==> src/rtl/mem_arbiter.sv <==
`timescale 1ns/1ps
// Fetch/data arbiter in front of a single-port unified memory: one outstanding
// transaction at a time, with DM priority, IF anti-starvation and a bus timeout.
module mem_arbiter #(
    parameter int TIMEOUT = 16
) (
    input  logic        clk,
    input  logic        reset,
    input  logic        if_req,
    input  logic [31:0] if_addr,
    output logic [31:0] if_rdata,
    output logic        if_ready,
    input  logic        dm_req,
    input  logic        dm_we,
    input  logic [31:0] dm_addr,
    input  logic [31:0] dm_wdata,
    output logic [31:0] dm_rdata,
    output logic        dm_ready,
    output logic        mem_req,
    output logic        mem_we,
    output logic [31:0] mem_addr,
    output logic [31:0] mem_wdata,
    input  logic [31:0] mem_rdata,
    input  logic        mem_ack,
    output logic        bus_err
);

    localparam int WAIT_W = (TIMEOUT > 1) ? $clog2(TIMEOUT) : 1;
    localparam logic [WAIT_W-1:0] WAIT_LAST = WAIT_W'(TIMEOUT - 1);

    typedef enum logic [1:0] {IDLE, BUSY, DONE} state_t;

    state_t              state;
    state_t              state_nxt;
    logic                owner_dm;
    logic [1:0]          dm_cnt;
    logic [WAIT_W-1:0]   wait_cnt;
    logic                err;
    logic                lat_we;
    logic [31:0]         lat_addr;
    logic [31:0]         lat_wdata;

    logic grant;
    logic grant_if;
    logic busy;
    logic done;
    logic expired;

    assign busy     = (state == BUSY);
    assign done     = (state == DONE);
    assign grant    = if_req || dm_req;
    // IF takes the grant when alone, or once DM has won twice in a row over it
    assign grant_if = if_req && (!dm_req || (dm_cnt == 2'd2));
    assign expired  = busy && !mem_ack && (wait_cnt == WAIT_LAST);

    always_ff @(posedge clk or negedge reset) begin
        if (!reset) begin
            state <= IDLE;
        end else begin
            state <= state_nxt;
        end
    end

    always_comb begin
        state_nxt = state;
        case (state)
            IDLE:    if (grant) state_nxt = BUSY;
            BUSY:    if (mem_ack || expired) state_nxt = DONE;
            DONE:    state_nxt = IDLE;
            default: state_nxt = IDLE;
        endcase
    end

    always_ff @(posedge clk or negedge reset) begin
        if (!reset) begin
            owner_dm <= 1'b0;
            dm_cnt   <= 2'd0;
            wait_cnt <= '0;
            err      <= 1'b0;
            if_rdata <= '0;
            dm_rdata <= '0;
        end else begin
            if (state == IDLE && grant) begin
                owner_dm <= !grant_if;
                wait_cnt <= '0;
                err      <= 1'b0;
                if (grant_if) begin
                    dm_cnt <= 2'd0;
                end else if (if_req && dm_cnt != 2'd2) begin
                    dm_cnt <= dm_cnt + 2'd1;
                end
            end else if (busy) begin
                if (mem_ack) begin
                    if (!lat_we) begin
                        if (owner_dm) dm_rdata <= mem_rdata;
                        else          if_rdata <= mem_rdata;
                    end
                end else if (expired) begin
                    err <= 1'b1;
                    if (owner_dm) dm_rdata <= '0;
                    else          if_rdata <= '0;
                end else begin
                    wait_cnt <= wait_cnt + 1'b1;
                end
            end
        end
    end

    // Request payload is pure data; the outputs below are gated by BUSY
    always_ff @(posedge clk) begin
        if (state == IDLE && grant) begin
            lat_we    <= grant_if ? 1'b0 : dm_we;
            lat_addr  <= grant_if ? if_addr : dm_addr;
            lat_wdata <= grant_if ? 32'd0 : dm_wdata;
        end
    end

    assign mem_req   = busy;
    assign mem_we    = busy && lat_we;
    assign mem_addr  = busy ? lat_addr : 32'd0;
    assign mem_wdata = busy ? lat_wdata : 32'd0;
    assign if_ready  = done && !owner_dm;
    assign dm_ready  = done && owner_dm;
    assign bus_err   = done && err;

endmodule

==> config.mk <==
export PLATFORM = asap7
export DESIGN_NAME = mem_arbiter
export DESIGN_NICKNAME = d
export VERILOG_FILES = /design/src/rtl/mem_arbiter.sv
export SDC_FILE = /design/constraint.sdc
export NUM_CORES = 1
export LEC_CHECK = 0
export BUFFER_PORTS_ARGS = -buffer_cell BUFx2_ASAP7_75t_R
export CAP_MARGIN = 10
export CORE_AREA = 1 1 21.4 21.6
export CORNER = TC
export CTS_CLUSTER_SIZE = 8
export DETAILED_ROUTE_END_ITERATION = 16
export DIE_AREA = 0 0 22.4 22.6
export GPL_TIMING_DRIVEN = 0
export PLACE_DENSITY = 0.51
export SLEW_MARGIN = 20
export SYNTH_ARGS = -nofsm -noshare
export SYNTH_HDL_FRONTEND = slang
export SYNTH_SLANG_ARGS = --single-unit
==> constraint.sdc <==
# times in ps, capacitances in fF
create_clock -name clk -period 310 [get_ports clk]
set_clock_uncertainty 10 [all_clocks]
set_input_delay 62 -clock clk [delete_from_list [all_inputs] [get_ports clk]]
set_output_delay 62 -clock clk [all_outputs]
set_load 5 [all_outputs]
==> asap7_excerpts/config.mk <==
# From asap7/config.mk (excerpt)
# The design's config.mk overrides what is set with ?=.
export DONT_USE_CELLS          = *x1p*_ASAP7* *xp*_ASAP7*
export DONT_USE_CELLS          += SDF* ICG*
export IO_PLACER_H             ?= M4
export IO_PLACER_V             ?= M5
export MIN_ROUTING_LAYER       ?= M2
export MIN_CLK_ROUTING_LAYER   ?= M4
export MAX_ROUTING_LAYER       ?= M7
==> asap7_excerpts/tech.lef <==
# From asap7/lef/asap7_tech_1x_201209.lef (excerpt)
LAYER M1
  TYPE ROUTING ;
  DIRECTION VERTICAL ;
  PITCH 0.036 ;
  WIDTH 0.018 ;
END M1
LAYER M2
  TYPE ROUTING ;
  DIRECTION HORIZONTAL ;
  WIDTH 0.018 ;
  PITCH 0.045 0.036 ;
END M2
LAYER M3
  TYPE ROUTING ;
  DIRECTION VERTICAL ;
  PITCH 0.036 ;
  WIDTH 0.018 ;
END M3
LAYER M4
  TYPE ROUTING ;
  DIRECTION HORIZONTAL ;
  PITCH 0.048 ;
  WIDTH 0.024 ;
END M4
LAYER M5
  TYPE ROUTING ;
  DIRECTION VERTICAL ;
  PITCH 0.048 ;
  WIDTH 0.024 ;
END M5
LAYER M6
  TYPE ROUTING ;
  DIRECTION HORIZONTAL ;
  PITCH 0.064 ;
  WIDTH 0.032 ;
END M6
LAYER M7
  TYPE ROUTING ;
  DIRECTION VERTICAL ;
  PITCH 0.064 ;
  WIDTH 0.032 ;
  TYPE ROUTING ;
  DIRECTION VERTICAL ;
END M7
# From asap7/lef/asap7sc7p5t_28_R_1x_220121a.lef (excerpt)
SITE asap7sc7p5t
  CLASS CORE ;
  SIZE 0.054 BY 0.270 ;
END asap7sc7p5t
==> asap7_excerpts/setRC.tcl <==
# From asap7/setRC.tcl (excerpt)
# Resistance in kohm and capacitance in fF, per um of wire. Final timing uses extracted values instead.
set_layer_rc -layer M2 -resistance 4.62311E-02 -capacitance 1.84542E-01
set_layer_rc -layer M3 -resistance 3.63251E-02 -capacitance 1.53955E-01
set_layer_rc -layer M4 -resistance 2.03083E-02 -capacitance 1.89434E-01
set_layer_rc -layer M5 -resistance 1.93005E-02 -capacitance 1.71593E-01
set_layer_rc -layer M6 -resistance 1.18619E-02 -capacitance 1.76146E-01
set_layer_rc -layer M7 -resistance 1.25311E-02 -capacitance 1.47030E-01
set_wire_rc -signal -resistance 3.23151E-02 -capacitance 1.73323E-01
set_wire_rc -clock -resistance 5.13971E-02 -capacitance 1.44549E-01
==> asap7_excerpts/cells.lib <==
/* An excerpt, not the whole library; the values are those that the flow read. It holds, for a
   selection of cell families, the type with the most instances after synthesis of the first run. It
   also covers part of the worst setup path after layout of the first run. Some of that path's arcs
   have their delay table, with only the index points near the path's slews and loads. All files
   have the units and conditions of the first. Other cells, attributes and tables are omitted. */
/* asap7/lib/NLDM/asap7sc7p5t_INVBUF_RVT_TT_nldm_220122.lib.gz */
library (asap7sc7p5t_INVBUF_RVT_TT_nldm_211120) {
  delay_model : table_lookup;
  capacitive_load_unit (1,ff);
  leakage_power_unit : "1pW";
  time_unit : "1ps";
  voltage_unit : "1V";
  nom_temperature : 25;
  nom_voltage : 0.7;
  operating_conditions (PVT_0P7V_25C) {
    process : 1;
    temperature : 25;
    voltage : 0.7;
  }
  lu_table_template (delay_template_7x7_x1) {
    variable_1 : input_net_transition;
    variable_2 : total_output_net_capacitance;
  }
  cell (BUFx2_ASAP7_75t_R) {
    area : 0.0729;
    leakage_power () {
      value : 136.426;
    }
    pin (Y) {
      direction : output;
      function : "A";
    }
    pin (A) {
      direction : input;
      capacitance : 0.534279;
    }
  }
  cell (BUFx3_ASAP7_75t_R) {
    area : 0.08748;
    pin (Y) {
      direction : output;
      function : "A";
      timing () {
        related_pin : "A";
        timing_sense : positive_unate;
        timing_type : combinational;
        cell_fall (delay_template_7x7_x1) {
          index_1 ("10, 20");
          index_2 ("1.44, 2.88, 5.76, 11.52");
          values ( \
            "18.3329, 20.5664, 24.3236, 30.9962", \
            "22.0225, 24.2364, 27.9728, 34.4761" \
          );
        }
      }
    }
    pin (A) {
      direction : input;
      capacitance : 0.62959;
    }
  }
  cell (INVx1_ASAP7_75t_R) {
    area : 0.04374;
    leakage_power () {
      value : 51.1588;
    }
    pin (Y) {
      direction : output;
      function : "!A";
    }
    pin (A) {
      direction : input;
      capacitance : 0.619928;
    }
  }
  cell (INVx3_ASAP7_75t_R) {
    area : 0.0729;
    pin (Y) {
      direction : output;
      function : "!A";
      timing () {
        related_pin : "A";
        timing_sense : negative_unate;
        timing_type : combinational;
        cell_fall (delay_template_7x7_x1) {
          index_1 ("40, 80, 160");
          index_2 ("1.44, 2.88, 5.76");
          values ( \
            "10.9016, 14.5221, 19.9901", \
            "14.0775, 19.1248, 26.7309", \
            "18.0532, 24.9279, 35.4328" \
          );
        }
      }
    }
    pin (A) {
      direction : input;
      capacitance : 1.76686;
    }
  }
}
/* asap7/lib/NLDM/asap7sc7p5t_SEQ_RVT_TT_nldm_220123.lib */
library (asap7sc7p5t_SEQ_RVT_TT_nldm_220123) {
  lu_table_template (delay_template_7x7) {
    variable_1 : input_net_transition;
    variable_2 : total_output_net_capacitance;
  }
  cell (DFFASRHQNx1_ASAP7_75t_R) {
    area : 0.37908;
    leakage_power () {
      value : 288.555;
    }
    pin (QN) {
      direction : output;
      function : "IQN";
      timing () {
        related_pin : "CLK";
        timing_sense : non_unate;
        timing_type : rising_edge;
        cell_rise (delay_template_7x7) {
          index_1 ("5, 10, 20, 40");
          index_2 ("2.88, 5.76, 11.52");
          values ( \
            "65.0016, 79.1087, 103.387", \
            "66.7304, 80.8384, 105.117", \
            "70.0939, 84.197, 108.496", \
            "75.668, 89.7751, 114.05" \
          );
        }
      }
    }
    pin (CLK) {
      direction : input;
      capacitance : 0.462899;
    }
    pin (D) {
      direction : input;
      capacitance : 0.561679;
    }
    pin (RESETN) {
      direction : input;
      capacitance : 0.73979;
    }
    pin (SETN) {
      direction : input;
      capacitance : 1.07945;
    }
    ff (IQN,IQNN) {
      clear : "!SETN";
      clocked_on : "CLK";
      next_state : "!D";
      preset : "!RESETN";
    }
  }
}
/* asap7/lib/NLDM/asap7sc7p5t_SIMPLE_RVT_TT_nldm_211120.lib.gz */
library (asap7sc7p5t_SIMPLE_RVT_TT_nldm_211120) {
  lu_table_template (delay_template_7x7_x1) {
    variable_1 : input_net_transition;
    variable_2 : total_output_net_capacitance;
  }
  cell (AND4x1_ASAP7_75t_R) {
    area : 0.10206;
    leakage_power () {
      value : 92.1278;
    }
    pin (Y) {
      direction : output;
      function : "(A * B * C * D)";
    }
    pin (A) {
      direction : input;
      capacitance : 0.59462;
    }
    pin (B) {
      direction : input;
      capacitance : 0.552521;
    }
    pin (C) {
      direction : input;
      capacitance : 0.549304;
    }
    pin (D) {
      direction : input;
      capacitance : 0.567779;
    }
  }
  cell (NAND2x2_ASAP7_75t_R) {
    area : 0.1458;
    pin (Y) {
      direction : output;
      function : "(!A) + (!B)";
      timing () {
        related_pin : "B";
        timing_sense : negative_unate;
        timing_type : combinational;
        cell_rise (delay_template_7x7_x1) {
          index_1 ("10, 20, 40");
          index_2 ("1.44, 2.88, 5.76");
          values ( \
            "10.295, 13.3457, 19.2224", \
            "13.4508, 16.9193, 22.8014", \
            "17.9853, 22.6464, 30.0821" \
          );
        }
      }
    }
    pin (A) {
      direction : input;
      capacitance : 1.92205;
    }
    pin (B) {
      direction : input;
      capacitance : 2.03952;
    }
  }
  cell (NOR2x1_ASAP7_75t_R) {
    area : 0.08748;
    leakage_power () {
      value : 82.0628;
    }
    pin (Y) {
      direction : output;
      function : "(!A * !B)";
      timing () {
        related_pin : "B";
        timing_sense : negative_unate;
        timing_type : combinational;
        cell_fall (delay_template_7x7_x1) {
          index_1 ("5, 10, 20");
          index_2 ("0.72, 1.44, 2.88");
          values ( \
            "7.43746, 9.9339, 14.7059", \
            "9.06089, 11.5417, 16.4448", \
            "11.6821, 14.8341, 19.867" \
          );
        }
      }
    }
    pin (A) {
      direction : input;
      capacitance : 1.00136;
    }
    pin (B) {
      direction : input;
      capacitance : 1.01718;
    }
  }
}
== After elaboration in Yosys (flattened, before gate mapping) ==
Index checks and enable logic that the tools add are counted.
Storage, ports and cells
  bits in registers: 139
  input bits: 134
  output and inout port bits: 133
Cells by class
  add/sub/neg operators: 2
  equal/unequal tests: 10
  multiplexer cells: 26
  bitwise operators: 2
  reductions and logical operators: 27
Operators by type and width (number)
  $mux W32: 13
  $mux W4: 4
  $reduce_and A5 Y1: 2
  $logic_and A1 B1 Y1: 9
  $mux W2: 4
  $reduce_bool A2 Y1: 4
  $ne A2 B1 Y1 const B: 3
  $ne A2 B2 Y1 const B: 3
  $reduce_and A3 Y1: 2
  $add A4 B1 Y4 const B: 1
  $eq A2 B2 Y1 const B: 2
  $eq A4 B4 Y1 const B: 1
  $logic_not A1 Y1: 4
  $mux W1: 4
  $pmux W2 S2: 1
  $reduce_and A2 Y1: 2
  $logic_or A1 B1 Y1: 3
  $add A2 B1 Y2 const B: 1
  $eq A2 B1 Y1 const B: 1
  $logic_not A2 Y1: 1
  $not A1 Y1: 2

== Depth between registers and ports, before layout ==
Gate-level depths: netlist of the first run.
  depth after elaboration: 7
  gate-level depth with buffers: 7
  mapped depth without buffers: 4

== Least setup slack after synthesis of the first run ==
OpenSTA, ideal clock, no wires.
  path type: register to output
  from: register state[0]
  to: output port mem_addr[23]
  arrival: 239.6 ps
  required time: 238.0 ps
  slack: -1.6 ps
  cell stages (with the launch flop): 6
  cell sequence: DFFASRHQNx1 > INVx3 > NAND2x1 > BUFx2 > BUFx2 > NOR2x1
Between the ends
  word-level cells in the longest chain between the ends: 2
RTL lines
  start, declared: line 33  | state_t state;
  start signal, assigned: line 60  | state <= state_nxt;
  $eq A2 B1 Y1: line 49  | assign busy = (state == BUSY);
  $mux W32: line 120  | assign mem_addr = busy ? lat_addr : 32'd0;
  end, declared: line 21  | output logic [31:0] mem_addr,
No other way between the ends.

== Worst setup path after layout of the first run ==
  from: register state[0]
  to: output port mem_wdata[12]
Between the ends
  word-level cells in the longest chain between the ends: 2
RTL lines
  $eq A2 B1 Y1: line 49
  $mux W32: line 121  | assign mem_wdata = busy ? lat_wdata : 32'd0;
  end, declared: line 22  | output logic [31:0] mem_wdata,
No other way between the ends.

== The excerpt's cells in the synthesized netlist of the first run ==
Cells by type
  INVx1: number 136, area of all instances 5.949 sq um
  NOR2x1: number 100, area of all instances 8.748 sq um
  DFFASRHQNx1: number 74, area of all instances 28.052 sq um
  AND4x1: number 64, area of all instances 6.532 sq um
  BUFx2: number 49, area of all instances 3.572 sq um
  BUFx3: number 5, area of all instances 0.437 sq um
  INVx3: number 1, area of all instances 0.073 sq um
  other types (23): number 310, area of all instances 49.543 sq um
  all cells: number 739, area of all instances 102.906 sq um

== Cell delays on the worst setup path of the routed design of the first run ==
Loads are pin plus wire capacitance. Wire resistance can move a delay away from a plain table lookup.
Start of the path
  path type: register to output
  clock arrival at the launching flip-flop: 84.8 ps
Arc by arc
  DFFASRHQNx1: timing arc CLK -> QN, transitions rise -> rise, input wire delay 0.0 ps, input slew 15.7 ps, output load 3.55 fF, cell delay 71.7 ps, output arrival 156.5 ps
  INVx3: timing arc A -> Y, transitions rise -> fall, input wire delay 0.6 ps, input slew 46.1 ps, output load 2.84 fF, cell delay 15.0 ps, output arrival 172.1 ps
  NAND2x2: timing arc B -> Y, transitions fall -> rise, input wire delay 0.2 ps, input slew 16.9 ps, output load 5.52 fF, cell delay 20.8 ps, output arrival 193.2 ps
  BUFx12f: timing arc A -> Y, transitions rise -> rise, input wire delay 0.7 ps, input slew 31.6 ps, output load 16.50 fF, cell delay 25.6 ps, output arrival 219.5 ps
  BUFx12f: timing arc A -> Y, transitions rise -> rise, input wire delay 5.2 ps, input slew 25.5 ps, output load 12.26 fF, cell delay 23.8 ps, output arrival 248.5 ps
  NOR2x1: timing arc B -> Y, transitions rise -> fall, input wire delay 2.4 ps, input slew 16.9 ps, output load 0.89 fF, cell delay 11.5 ps, output arrival 262.4 ps
  BUFx3: timing arc A -> Y, transitions fall -> fall, input wire delay 0.1 ps, input slew 16.7 ps, output load 5.32 fF, cell delay 25.9 ps, output arrival 288.4 ps
End of the path
  arrival: 289.0 ps
  required time: 238.0 ps
  slack: -51.0 ps

==> results of run 1 <==
-- cell usage in the layout, fill, tap and decap left out, types with 8 or more instances in the layout --
cell type,n
BUFx12f,8
TIEHIx1,74
OAI22x1,32
DFFHQNx1,65
DFFASRHQNx1,74
AOI221x1,32
BUFx2,345
BUFx3,55
AND4x1,64
OR4x1,34
OAI21x1,34
INVx1,135
NAND2x1,35
AO21x2,30
NOR2x2,11
NOR2x1,89
BUFx6f,25
BUFx10,20
-- path summary, 6_finish.rpt --
kind,from,to,slack [ps]
max in group asynchronous,reset,wait_cnt[2]$_DFFE_PN0P_,221
max reg2reg,state[0]$_DFFE_PN0P_,dm_rdata[15]$_DFFE_PN0P_,-0.09
max,state[0]$_DFFE_PN0P_,mem_wdata[12],-51
min in group asynchronous,reset,if_rdata[14]$_DFFE_PN0P_,6
min reg2reg,lat_wdata[29]$_SDFFCE_PP0P_,lat_wdata[29]$_SDFFCE_PP0P_,44
min,mem_rdata[31],dm_rdata[31]$_DFFE_PN0P_,6
-- metrics by stage --
step | instances | setup slack (ps) | TNS (ps)
floorplan | 812 | -1.60 | -50.8
global placement | 1228 | -61.0 | -2136
detailed placement | 1230 | -61.9 | -2117
CTS | 1363 | -52.5 | -3193
global route | 1370 | -60.7 | -3856
finish | 1370 | -51.0 | -3045
-- layout make-up --
type	instances	area, um^2	area share (%)
buffer	65	7.17	4.86
clock buffer	25	4.78	3.24
clock inverter	7	0.598	0.405
inverter	138	6.15	4.17
multi-input combinational	395	44.4	30.1
sequential	139	47.0	31.8
tap	152	4.43	3.00
tie	74	3.24	2.19
timing repair buffer	375	29.8	20.2
-- worst min-delay path, cell delays in order --
cell	delay (ps)
BUFx2	19
INVx1	9
OR4x1	16
OAI21x1	8
-- report_power, final --
group	internal, mW	total, mW	switching (mW)	leakage, nW
Combinational	0.736	1.86	1.13	80.4
Clock	0.324	0.550	0.225	7.73
Sequential	0.922	1.11	0.184	27.2
-- flip-flops by register name, indices dropped and copies added (netlist names) --
register and flops:
dm_rdata 32, if_rdata 32, lat_addr 32, lat_wdata 32, wait_cnt 4, dm_cnt 2, state 2, err 1
lat_we 1, owner_dm 1
-- cells in the mapped netlist --
cell	instances	area [um^2]
AO211x2	1	0.233
OR4x1	34	3.47
BUFx12f	3	0.787
BUFx6f	9	1.31
OR5x1	1	0.117
NAND2x1	36	3.15
INVx3	1	0.0729
AOI21x1	2	0.233
OAI22x1	32	4.67
BUFx2	49	3.57
XNOR2x2	2	0.321
TIEHIx1	1	0.0437
INVx5	1	0.102
NOR2x1	100	8.75
OA21x2	2	0.204
DFFASRHQNx1	74	28.1
OAI21x1	34	3.97
AO21x1	5	0.437
AND3x1	7	0.612
AO22x1	1	0.131
AND4x1	64	6.53
INVx1	136	5.95
AO21x2	30	3.06
AOI221x1	32	6.53
OR3x2	1	0.102
AND5x1	2	0.233
DFFHQNx1	65	19.0
BUFx3	5	0.437
AND2x2	6	0.525
OA211x2	3	0.350
-- routing by layer --
metal / share of wire (%) / global-route usage [%]
M7: 0 / 0
M6: 0 / 0
M5: 2.8 / 1.85
M4: 12 / 3.95
M3: 45 / 13.5
M2: 41 / 16.9
-- what timing repair did --
| action | CTS | global route |
|---|---|---|
| pin swaps | 1 | 1 |
| resized for setup | 108 | 23 |
| endpoints found under the setup margin | 69 | 69 |
| setup buffers | 5 | 2 |
| cloned | 2 | 1 |
| hold buffers | 95 | 4 |
| hold endpoints to repair | 121 | 6 |
-- cells by family after synthesis --
| logic type | share of synthesized area [%] |
|---|---|
| buf+inv | 11.9 |
| xor+xnor | 0.312 |
| compound gates | 19.3 |
| flops | 45.7 |
| other cells | 0.0425 |
| simple gates | 22.8 |
==> impl_metrics.json, run 1 <==
{
  "io_pins": 267,
  "wl_um": 3070,
  "ant_nets": 0,
  "m2Wirelength_um": 1250,
  "port_buffers": 264,
  "power_density_mw_per_mm2": 23800,
  "fmaxAchievable_ghz": 2.77,
  "drive_gt1_share_pct": 43.8,
  "gp_congestion": 0.537,
  "wl_m4_um": 366,
  "cp.depth": 6,
  "final_util_pct": 35.3,
  "hold_path.class": "in2reg",
  "total_power_mw": 3.52,
  "violations": "negative setup slack",
  "crit_required_ps": 238,
  "ys_ff_latch": 139,
  "ir_drop_mv": 5.30,
  "cts_max_level": 4,
  "cp_cell_sequence": "INVx3, NAND2x2, BUFx12f, BUFx12f, NOR2x1, BUFx3",
  "cp_slowest_cell": "DFFASRHQNx1",
  "whs_ps": 5.78,
  "end_kind": "primary output",
  "crit_arrival_ps": 289,
  "crit_fanout": 10,
  "min_period_over_period_pct": 116,
  "final_nets": 1339,
  "slew_headroom_pct": 72.6,
  "cts_tree": "done",
  "die_x_um": 22.4,
  "vias": 8642,
  "initialDrtViolationCount": 110,
  "clockBufferDepth": 2,
  "start_util_pct": 24.6,
  "ys_warn_count": 1,
  "grt_pass1_wl_um": 4640,
  "grt_start_max_net_pins": 30,
  "drt_first_pass_iters": 3,
  "setup_viol": 70,
  "n_antenna_cell": 0,
  "ys_seq_area_share_pct": 45.7,
  "cts_made_buffers": 17,
  "dieArea_um2": 506,
  "syn_area_um2": 103,
  "place_area_um2": 130,
  "final-hold-violation-count": 0,
  "cap_violations": 0,
  "grt_pass1_vias": 8399,
  "slowest_delay_ps": 72,
  "rsz0062_at_grt": "yes",
  "cp_top_family": "buffers and inverters",
  "setup_ws_ps": -51.0,
  "reg2reg_depth": 8,
  "status": "finished, violations left",
  "cp_num_buf_inv": 4,
  "fin_area_um2": 148,
  "areaGrowthSynthToFinish_pct": 43.5,
  "avgRoutedWirePerCell_um": 2.24,
  "grt.overflow.total": 0,
  "die_h_um": 22.6,
  "crit_type": "reg2out",
  "grt_use_total_pct": 7.34,
  "fin_crit_ps": 361,
  "viasPerCell": 6.31,
  "netlist_instances": 739,
  "p_leak_nw": 115,
  "postSynthAreaPerCell_um2": 0.139,
  "drt_drc_violations_left": 0,
  "critPathMostFrequentCell": "BUFx12f",
  "place_hpwl_um": 2320,
  "filler_cell_count": 2055,
  "core_area_um2": 418,
  "startpoint_type": "flop",
  "dr_wl_m3_um": 1370,
  "tightest_slew_ps": 87.8,
  "insertion_delay_ps": 86,
  "maxSlewViolCount": 0,
  "clock_sinks": 139,
  "min_path_cells": 4,
  "row_count": 76,
  "clkSlewWorstSetupHoldPaths_ps": 16,
  "root_buffer": "BUFx4",
  "synthDistinctLibCells": 30
}
(Power assumes the default switching activity.)
==> run 2: changes to the inputs <==
--- a/config.mk
+++ b/config.mk
@@ -14,6 +14,7 @@
 export DIE_AREA = 0 0 22.4 22.6
 export GPL_TIMING_DRIVEN = 0
 export PLACE_DENSITY = 0.51
+export REMOVE_ABC_BUFFERS = 1
 export SLEW_MARGIN = 20
 export SYNTH_ARGS = -nofsm -noshare
 export SYNTH_HDL_FRONTEND = slang
==> impl_metrics.json, run 2 (synthesis gave the netlist of run 1 again) <==
{
  "grt.m2_usage_pct": 16.2,
  "final_nets": 1368,
  "place_hpwl_um": 2030,
  "seq_area_um2": 47.0,
  "grt.overflow.total": 0,
  "core_area_um2": 418,
  "grt_pass1_vias": 8585,
  "min_period_over_period_pct": 127,
  "final_util_pct": 36.6,
  "power_density_mw_per_mm2": 24000,
  "wl_um": 3120,
  "vias": 8819,
  "drt_first_pass_iters": 4,
  "end_kind": "primary output",
  "start_util_pct": 24.6,
  "crit_type": "reg2out",
  "final-hold-violation-count": 0,
  "filler_cell_count": 1928,
  "crit_fanout": 5,
  "final_common_cell": "BUFx2",
  "setup_ws_ps": -82.3,
  "m3_usage_pct": 14.2,
  "die_x_um": 22.4,
  "crit_required_ps": 238,
  "rsz0062_at_grt": "yes",
  "viasPerCell": 6.31,
  "ant_nets": 0,
  "cts_tree": "done",
  "cap_violations": 0,
  "grt_pass1_wl_um": 4680,
  "row_count": 76,
  "initialDrtViolationCount": 116,
  "status": "finished, violations left",
  "io_pins": 267,
  "cts_made_buffers": 17,
  "fin_crit_ps": 392,
  "ir_drop_mv": 5.12,
  "die_h_um": 22.6,
  "insertion_delay_ps": 87,
  "areaGrowthSynthToFinish_pct": 48.6,
  "crit_arrival_ps": 320,
  "multi_input_area_um2": 45.5,
  "root_buffer": "BUFx4",
  "clock_sinks": 139,
  "maxSlewViolCount": 0,
  "fmaxAchievable_ghz": 2.55,
  "clkSlewWorstSetupHoldPaths_ps": 15,
  "grt_use_total_pct": 7.41,
  "drive_gt1_share_pct": 45.3,
  "final_cell_mix": "327 x BUFx2, 136 x INVx1, 84 x NOR2x1",
  "cts_max_level": 4,
  "total_power_mw": 3.67,
  "startpoint_type": "flop",
  "drt_drc_violations_left": 0,
  "hold_path.class": "in2reg",
  "port_buffers": 266,
  "grt_most_used_layer": "M2",
  "grt_start_max_net_pins": 40,
  "violations": "negative setup slack",
  "n_antenna_cell": 0,
  "dieArea_um2": 506,
  "slew_headroom_pct": 48.5,
  "gp_congestion": 0.545,
  "clockBufferDepth": 2,
  "p_leak_nw": 123,
  "tightest_slew_ps": 165,
  "gr-usage-m4_pct": 3.94,
  "pre_cts_ws_ps": -215,
  "avgRoutedWirePerCell_um": 2.23,
  "setup_viol": 69
}
## run 2: timing repair
item | 4_1_cts | 5_1_grt
gates cloned | 9 | 2
pin swaps | 7 | 5
hold buffers | 106 | 13
setup buffers | 27 | 20
endpoints found under the hold margin | 157 | 13
gates resized for setup | 114 | 36
endpoints found under the setup margin | 169 | 182
## run 2: final cells by class
type                       instances  share of cell area (%)
sequential                       139                    30.7
multi-input combinational        401                    29.8
timing repair buffer             463                    27.2
inverter                         138                    4.07
clock buffer                      27                    3.09
tap                              152                    2.90
tie                               74                    2.12
clock inverter                     3                  0.0858
## run 2: routing by layer
layer | vias up | wire length (um)
M6 | 0 | 0
M2 | 4821 | 1280
M1 | 3408 | -
M4 | 110 | 326
M5 | 0 | 98
M3 | 480 | 1410
M7 | - | 0
## run 2: power by group
group	leakage (nW)	switching [mW]	total, mW	internal [mW]
Combinational	89.2	1.17	2.05	0.882
Clock	6.85	0.207	0.511	0.304
Sequential	27.2	0.187	1.11	0.923
Total	123	1.56	3.67	2.11
## run 2: metrics by stage
| step | hold slack [ps] | setup TNS, ps | cells | area, um^2 |
|---|---|---|---|---|
| 2_1_floorplan | 30.8 | -30945 | 746 | 100 |
| 3_3_place_gp | 43.7 | -53810 | 1164 | 124 |
| 3_5_place_dp | 44.1 | -16306 | 1196 | 130 |
| 4_1_cts | 0.0612 | -5082 | 1367 | 149 |
| 5_1_grt | -0.664 | -5490 | 1397 | 153 |
| 6_report | 6.61 | -4410 | 1397 | 153 |
## run 2: path summary, 6_finish.rpt
check	cells past startpoint	slack [ps]	from	endpoint
min in group asynchronous	4	12	reset	if_rdata[3]$_DFFE_PN0P_
hold reg to reg	1	44	lat_wdata[23]$_SDFFCE_PP0P_	lat_wdata[23]$_SDFFCE_PP0P_
setup / recovery	9	-82	state[0]$_DFFE_PN0P_	mem_wdata[30]
max in group asynchronous	4	237	reset	if_rdata[16]$_DFFE_PN0P_
hold / removal	4	7	dm_wdata[1]	lat_wdata[1]$_SDFFCE_PP0P_
setup reg to reg	7	0.9	state[1]$_DFFE_PN0P_	dm_rdata[24]$_DFFE_PN0P_
## run 2: worst max-delay path, stage by stage (launching register included)
cell and delay [ps]:
DFFASRHQNx1 70, INVx3 16, NAND2x2 11, BUFx6f 20, BUFx12f 18, BUFx12f 17
BUFx12f 18, BUFx12f 22, NOR2x2 11, BUFx6f 20
